File: config.mk
export PLATFORM = ihp-sg13g2
export DESIGN_NAME = multi_timer_flat
export DESIGN_NICKNAME = d
export VERILOG_FILES = /design/src/rtl/multi_timer_if.sv /design/src/rtl/multi_timer.sv /design/src/flat_wrapper.sv
export SDC_FILE = /design/constraint.sdc
export NUM_CORES = 1
export LEC_CHECK = 0
export ABC_AREA = 1
export BUFFER_PORTS_ARGS = -buffer_cell sg13g2_buf_2
export CAP_MARGIN = 5
export CELL_PAD_IN_SITES_DETAIL_PLACEMENT = 1
export CELL_PAD_IN_SITES_GLOBAL_PLACEMENT = 1
export CORE_MARGIN = 20
export CORE_UTILIZATION = 40
export CTS_CLUSTER_DIAMETER = 200
export DETAILED_ROUTE_END_ITERATION = 7
export HOLD_SLACK_MARGIN = 0.02
export PLACE_DENSITY = 0.78
export SETUP_SLACK_MARGIN = 0.05
export SYNTH_ARGS = -nofsm -noshare
export SYNTH_HDL_FRONTEND = slang
export SYNTH_SLANG_ARGS = --single-unit
File: constraint.sdc
create_clock -name clk -period 1.4 [get_ports clk]
set_input_delay 0.07 -clock clk [delete_from_list [all_inputs] [get_ports clk]]
set_output_delay 0.07 -clock clk [all_outputs]
set_load 0.02 [all_outputs]
File: src/rtl/multi_timer_if.sv
// Bundle of the multi_timer control and status signals.
// The user side drives tick, enables, modes and delays; the timer drives status back.
interface multi_timer_if #(
    parameter int CHANNELS = 4,
    parameter int WIDTH    = 10
);
    logic                      clk1kHz;
    logic [CHANNELS-1:0]       enable;
    logic [CHANNELS-1:0]       periodic;
    logic [CHANNELS*WIDTH-1:0] delayInMs;
    logic [CHANNELS-1:0]       timeout;
    logic [CHANNELS-1:0]       running;
    logic [CHANNELS*WIDTH-1:0] remaining;

    modport master (
        output clk1kHz, enable, periodic, delayInMs,
        input  timeout, running, remaining
    );

    modport slave (
        input  clk1kHz, enable, periodic, delayInMs,
        output timeout, running, remaining
    );
endinterface

File: src/rtl/multi_timer.sv
// Multi-channel millisecond down-counter with one-shot and auto-reload modes.
// All channels share one edge-detected 1 kHz tick; every output comes straight from a register.
module multi_timer #(
    parameter int CHANNELS = 4,
    parameter int WIDTH    = 10
) (
    input  logic          clk,
    input  logic          rst,
    multi_timer_if.slave  bus
);
    typedef enum logic [1:0] {
        ST_IDLE = 2'd0,
        ST_RUN  = 2'd1,
        ST_DONE = 2'd2
    } state_t;

    logic r_tick_q;
    logic w_tick;

    always_ff @(posedge clk) begin
        if (rst) begin
            r_tick_q <= 1'b0;
        end else begin
            r_tick_q <= bus.clk1kHz;
        end
    end

    assign w_tick = bus.clk1kHz & ~r_tick_q;

    for (genvar gi = 0; gi < CHANNELS; gi++) begin : g_ch
        state_t           r_state;
        logic [WIDTH-1:0] r_count;
        logic             r_timeout;
        logic             r_running;
        logic [WIDTH-1:0] w_delay;
        logic             w_expire;

        assign w_delay  = bus.delayInMs[gi*WIDTH +: WIDTH];
        // A zero count in RUN only arises from a zero periodic reload: expire every cycle.
        assign w_expire = (r_count == '0) || (w_tick && (r_count == WIDTH'(1)));

        always_ff @(posedge clk) begin
            if (rst || !bus.enable[gi]) begin
                r_state   <= ST_IDLE;
                r_count   <= '0;
                r_timeout <= 1'b0;
                r_running <= 1'b0;
            end else begin
                case (r_state)
                    ST_IDLE: begin
                        r_count <= w_delay;
                        if (w_delay != '0) begin
                            r_state   <= ST_RUN;
                            r_running <= 1'b1;
                            r_timeout <= 1'b0;
                        end else if (bus.periodic[gi]) begin
                            r_state   <= ST_RUN;
                            r_running <= 1'b1;
                            r_timeout <= 1'b1;
                        end else begin
                            r_state   <= ST_DONE;
                            r_running <= 1'b0;
                            r_timeout <= 1'b1;
                        end
                    end
                    ST_RUN: begin
                        if (w_expire) begin
                            r_timeout <= 1'b1;
                            if (bus.periodic[gi]) begin
                                r_count <= w_delay;
                            end else begin
                                r_count   <= '0;
                                r_state   <= ST_DONE;
                                r_running <= 1'b0;
                            end
                        end else begin
                            r_timeout <= 1'b0;
                            if (w_tick) begin
                                r_count <= r_count - WIDTH'(1);
                            end
                        end
                    end
                    ST_DONE: begin
                        r_count   <= '0;
                        r_timeout <= 1'b1;
                        r_running <= 1'b0;
                    end
                    default: begin
                        r_state   <= ST_IDLE;
                        r_count   <= '0;
                        r_timeout <= 1'b0;
                        r_running <= 1'b0;
                    end
                endcase
            end
        end

        assign bus.timeout[gi]                   = r_timeout;
        assign bus.running[gi]                   = r_running;
        assign bus.remaining[gi*WIDTH +: WIDTH]  = r_count;
    end
endmodule

File: src/flat_wrapper.sv
// flat-port wrapper written by rule: the top's interface ports become plain ports
module multi_timer_flat 
#(
    parameter int CHANNELS = 4,
    parameter int WIDTH    = 10
)
  (clk, rst, bus_clk1kHz, bus_enable, bus_periodic, bus_delayInMs, bus_timeout, bus_running, bus_remaining);
  multi_timer_if #(.CHANNELS(CHANNELS), .WIDTH(WIDTH)) bus_i ();
  input  logic clk;
  input  logic rst;
  input wire logic [$bits(bus_i.clk1kHz)-1:0] bus_clk1kHz;
  input wire logic [$bits(bus_i.enable)-1:0] bus_enable;
  input wire logic [$bits(bus_i.periodic)-1:0] bus_periodic;
  input wire logic [$bits(bus_i.delayInMs)-1:0] bus_delayInMs;
  output wire logic [$bits(bus_i.timeout)-1:0] bus_timeout;
  output wire logic [$bits(bus_i.running)-1:0] bus_running;
  output wire logic [$bits(bus_i.remaining)-1:0] bus_remaining;
  assign bus_i.clk1kHz = bus_clk1kHz;
  assign bus_i.enable = bus_enable;
  assign bus_i.periodic = bus_periodic;
  assign bus_i.delayInMs = bus_delayInMs;
  assign bus_timeout = bus_i.timeout;
  assign bus_running = bus_i.running;
  assign bus_remaining = bus_i.remaining;
  multi_timer #(.CHANNELS(CHANNELS), .WIDTH(WIDTH)) u_core (.clk(clk), .rst(rst), .bus(bus_i));
endmodule
# After elaboration in Yosys (flattened, before gate mapping)
# Index checks and enable logic that the tools add are counted.
# Widths: inputs -> output; s select.
word_totals:
  register_bits: 57
  output_inout_bits: 48
op_classes:
  n_addsub: 4
  eq_ne: 24
  muxes: 68
  n_bitwise: 6
  n_reduce_logical: 36
ops:
  columns: ["cell", "n"]
  rows:
  - ["$mux 10", 12]
  - ["$pmux 10 s2", 4]
  - ["$eq 10x1->1 const B", 4]
  - ["$logic_not 10->1", 4]
  - ["$reduce_bool 10->1", 4]
  - ["$sub 10x1->10 const B", 4]
  - ["$mux 2", 16]
  - ["$mux 1", 24]
  - ["$pmux 2 s3", 4]
  - ["$ne 3x1->1 const B", 4]
  - ["$pmux 1 s3", 4]
  - ["$reduce_and 3->1", 4]
  - ["$eq 2x1->1 const B", 4]
  - ["$eq 2x2->1 const B", 4]
  - ["$logic_not 2->1", 4]
  - ["$logic_or 1x1->1", 8]
  - ["$ne 2x1->1 const B", 4]
  - ["$ne 2x2->1 const B", 4]
  - ["$pmux 1 s2", 4]
  - ["$reduce_and 2->1", 4]
  - ["$not 1->1", 5]
  - ["$logic_and 1x1->1", 4]
  - ["$logic_not 1->1", 4]
  - ["$and 1x1->1", 1]

# Longest topological paths before layout
logic_depth:
  ltp_word: 6
  ltp_mapped: 13
  depth_no_buf: 12

# Worst setup path after synthesis
# OpenSTA, ideal clock, no wires.
synth_timing:
  kind: "register to register"
  from: "register u_core.g_ch[0].r_count[0]"
  to: "register u_core.g_ch[0].r_count[8]"
  setup_time_ns: 0.124
  arrival_time_ns: 1.074
  required_time_ns: 1.276
  path_slack_ns: 0.202
  path_stages_with_launch: 11
  n_path_buf: 0
  synth_period_minus_slack_ns: 1.198
  path_cell_list: "dfrbpq_1 nor2_2 nand2_2 nor2b_2 nand2_2 nand2_2 nand2_2 o21ai_1 inv_2 o21ai_1 a21oi_2"
synth_between:
  elab_chain_cells: 5
  elab_cells_between_ends: 9
  cone_classes: "add/sub (1); eq/ne (2); mux (3); reduce/logical (3)"
synth_lines:
  columns: ["item", "line", "rtl"]
  rows:
  - ["start, declared", "multi_timer.sv:32", "logic [WIDTH-1:0] r_count;"]
  - ["start signal, assigned", "multi_timer.sv:51", "r_count <= w_delay;"]
  - ["start signal, assigned", "multi_timer.sv:70", "r_count <= w_delay;"]
  - ["start signal, assigned", "multi_timer.sv:79", "r_count <= r_count - WIDTH'(1);"]
  - ["parallel branches: the longest is 5 deep, another holds $sub 10x1->10", null, null]
# Parallel ways; which one is timed is not known. The select of a mux whose other input is x is not followed.
# A chain may end at the register's enable or synchronous reset.

# Worst setup path after layout
layout_timing:
  from: "register u_core.g_ch[2].r_count[8]"
  to: "register u_core.g_ch[2].r_timeout"
layout_between:
  elab_chain_cells: 5
  elab_cells_between_ends: 6
  cone_classes: "eq/ne (1); mux (2); reduce/logical (3)"
layout_lines:
  columns: ["item", "line", "rtl"]
  rows:
  - ["start, declared", "multi_timer.sv:32", null]
  - ["start signal, assigned", "multi_timer.sv:51", null]
  - ["start signal, assigned", "multi_timer.sv:70", null]
  - ["start signal, assigned", "multi_timer.sv:79", null]
  - ["$eq 10x1->1", "multi_timer.sv:40", "assign w_expire = (r_count == '0) || (w_tick && (r_count == WIDTH'(1)));"]
  - ["$logic_and 1x1->1", "multi_timer.sv:40", null]
  - ["$logic_or 1x1->1 *", "multi_timer.sv:40", null]
  - ["$mux 1 *", "multi_timer.sv:67", "if (w_expire) begin"]
  - ["$pmux 1 s3 *", "multi_timer.sv:49", "case (r_state)"]
  - ["end signal, assigned", "multi_timer.sv:46", "r_timeout <= 1'b0;"]
  - ["end signal, assigned", "multi_timer.sv:55", "r_timeout <= 1'b0;"]
  - ["end signal, assigned", "multi_timer.sv:68", "r_timeout <= 1'b1;"]
  - ["end, declared", "multi_timer.sv:33", "logic r_timeout;"]
# Every way passes the cells marked *; elsewhere a longest branch is shown, timed or not.

==> metrics <==
GRT overflow 0; Switching Share 23.4%; Switch Pwr 1090 µW; largest net degree at the start of global routing 17; clock root buffer buf_4; HP Class input pin to flip-flop; synthesis-to-finish area growth 43.2%; vias per cell 5.40; crit start category flip-flop; WL/cell 24.1 µm; commonest non-fill, non-tap cell in the layout buf_2; Cell Pwr Density 501 nW/µm²; Worst EP required 1.59 ns; period utilisation layout 93.7%; net count reported at finish 789; Final Power 4660 µW; R2R Setup Slk 0.09 ns; final core utilization 60.4%; combinational share of power 18.9%; Num CTS Buffers 17; maximum clock path buffer count 2; synth top area cells dfrbpq_1 43%, o21ai_1 11%, nand2_1 9.9%; Max-slew headroom 91.1%; Yosys reg bits 57; Metal4 Routed Length 356 µm; # Max-Cap Violations 0; PortBufs 98; fmax 762 MHz; Total GRT Usage 8.55%; RSZ-0062 raised after global routing yes; initial antenna violation count 0; Post-Syn Area 6490 µm²; Worst Max-Slew Pin Slew 0.223 ns; largest area contributor in the netlist dfrbpq_1; CTS tree done; final hold slack 0.0398 ns; post-route minimum period 1.31 ns; synth unique cells 30; largest vdd supply drop 5.27 mV; final hold vios 0; Routed Antenna Nets 0; status finished, violations left; # fillers 1124; vias in the first global route 4246; full die area 28000 µm²; core area 15400 µm²; Synth top area share 43.0%; Initial Utilization 42.2%; DR iter-0 viols 211; most frequent cells in the layout 106 x buf_2, 81 x o21ai_1, 78 x nand2_1; via count of the routed design 4009; first-pass GRT wire length 27.8 mm; # Taps 0; dpl hpwl 13.4 mm; Clock Skew 0.00408 ns; H-Tree Level Count 4; CP Capture Type flip-flop; WL Metal2 10.3 mm; Num Clock Sinks 57; Die Ht 167 µm; leakage 0.357 µW; diode count 0; share of cells above drive strength 1 24.0%; Metal3 WL 7.26 mm; worst-skew pair later-pin latency 0.33 ns; power share of the sequential group 51.1%; Detailed Routing Iterations Pass 1 4; total wire length 17.9 mm; # rows 32; Max Fanout on Critical Path 4; max-slew violations 0; Routability Congestion 0.541; Ys Warns 1; clock share of power 30.0%; crit path kind flip-flop to flip-flop; DRC violations left 0; endpoints failing setup 0; sequential fraction of the synthesis area 43.0%; Post-Synthesis Cells 490; pins over their fanout limit 1; Die Wd 167 µm; CTS clk-pin slew, worst paths 0.03 ns; most used flip-flop cell after synthesis dfrbpq_1; Pint 3570 µW; Syn Area/Cell 13.2 µm²; crit path DAT 1.50 ns; failing checks max-fanout violations; Top Ports 99
Yosys cell counts (all sizes together) (10+ instances only):
| cell type | n |
|---|---|
| xnor2 | 10 |
| buf | 17 |
| nor2 | 41 |
| o21ai | 81 |
| nor4 | 11 |
| nand2 | 96 |
| nand3 | 15 |
| dfrbpq | 57 |
| a21oi | 58 |
| inv | 53 |
| nand2b | 15 |
what timing repair did:
| action | 4_1_cts | 5_1_grt |
|---|---|---|
| endpoints found under the hold margin | 48 | 0 |
| hold buffers | 44 | 0 |
| pin swaps | 0 | 7 |
| endpoints found under the setup margin | 9 | 41 |
| setup buffers | 1 | 18 |
| gates resized for setup | 2 | 35 |
power by group through the flow:
stage | combinational (µW) | sequential [µW] | clock, µW
floorplan | 434 | 2420 | 0
global placement | 695 | 2390 | 0
detailed placement | 714 | 2390 | 0
CTS | 797 | 2370 | 1430
global route | 974 | 2390 | 1500
finish | 880 | 2380 | 1400
flip-flops by register name (all words and copies together) (netlist names):
signal,flops
u_core.g_ch.r_count,40
u_core.g_ch.r_state,8
u_core.g_ch.r_running,4
u_core.g_ch.r_timeout,4
u_core.r_tick_q,1
cell type report:
| type | instances | area (µm²) | share of cell area (%) |
|---|---|---|---|
| flip-flops and latches | 57 | 2800 | 30.1 |
| clock inverters | 7 | 38.1 | 0.410 |
| clock buffers | 17 | 392 | 4.22 |
| repair buffers | 190 | 1980 | 21.4 |
| multi-input cells | 362 | 3360 | 36.1 |
| tie cells | 57 | 414 | 4.45 |
| inverters | 53 | 308 | 3.32 |
worst paths after layout:
kind / start / to / cells past startpoint
max: u_core.g_ch[2].r_count[8] / u_core.g_ch[2].r_timeout / 10
min: bus_enable[3] / u_core.g_ch[3].r_running / 4
max reg2reg: u_core.g_ch[2].r_count[8] / u_core.g_ch[2].r_timeout / 10
min reg2reg: u_core.g_ch[2].r_state[0] / u_core.g_ch[2].r_timeout / 1
critical path: stages, from the launching register on:
cell	delay (ns)
dfrbpq_1	0.21
inv_1	0.07
nand2_2	0.08
nor4_2	0.19
buf_1	0.11
buf_1	0.07
buf_1	0.07
buf_1	0.07
buf_1	0.07
nand3_1	0.08
a221oi_1	0.14
logic make-up after synthesis:
family / synth area share, %
xor+xnor: 2.91
other cells: 0.112
buf+inv: 6.93
compound gates: 21.4
flops: 43.0
simple gates: 25.6
stage by stage:
| stage | area, µm² | worst slack, ns | setup TNS [ns] | std cells |
|---|---|---|---|---|
| after floorplan | 6900 | 0.202 | 0 | 546 |
| after global placement | 7860 | 0.0978 | 0 | 656 |
| after detailed placement | 7860 | -0.0144 | -0.0294 | 656 |
| after CTS | 9030 | 0.0533 | 0 | 725 |
| after global routing | 9290 | -0.0107 | -0.0107 | 743 |
| final | 9290 | 0.0877 | 0 | 743 |
layer usage:
| layer | up-vias | GRT usage [%] | part of all wire, % |
|---|---|---|---|
| Metal1 | 2115 | - | - |
| Metal2 | 1838 | 23.0 | 58 |
| Metal3 | 56 | 12.5 | 40 |
| Metal4 | 0 | 0.0646 | 2.0 |
| Metal5 | - | 0 | 0 |
Power figures use the tool's default switching activity.
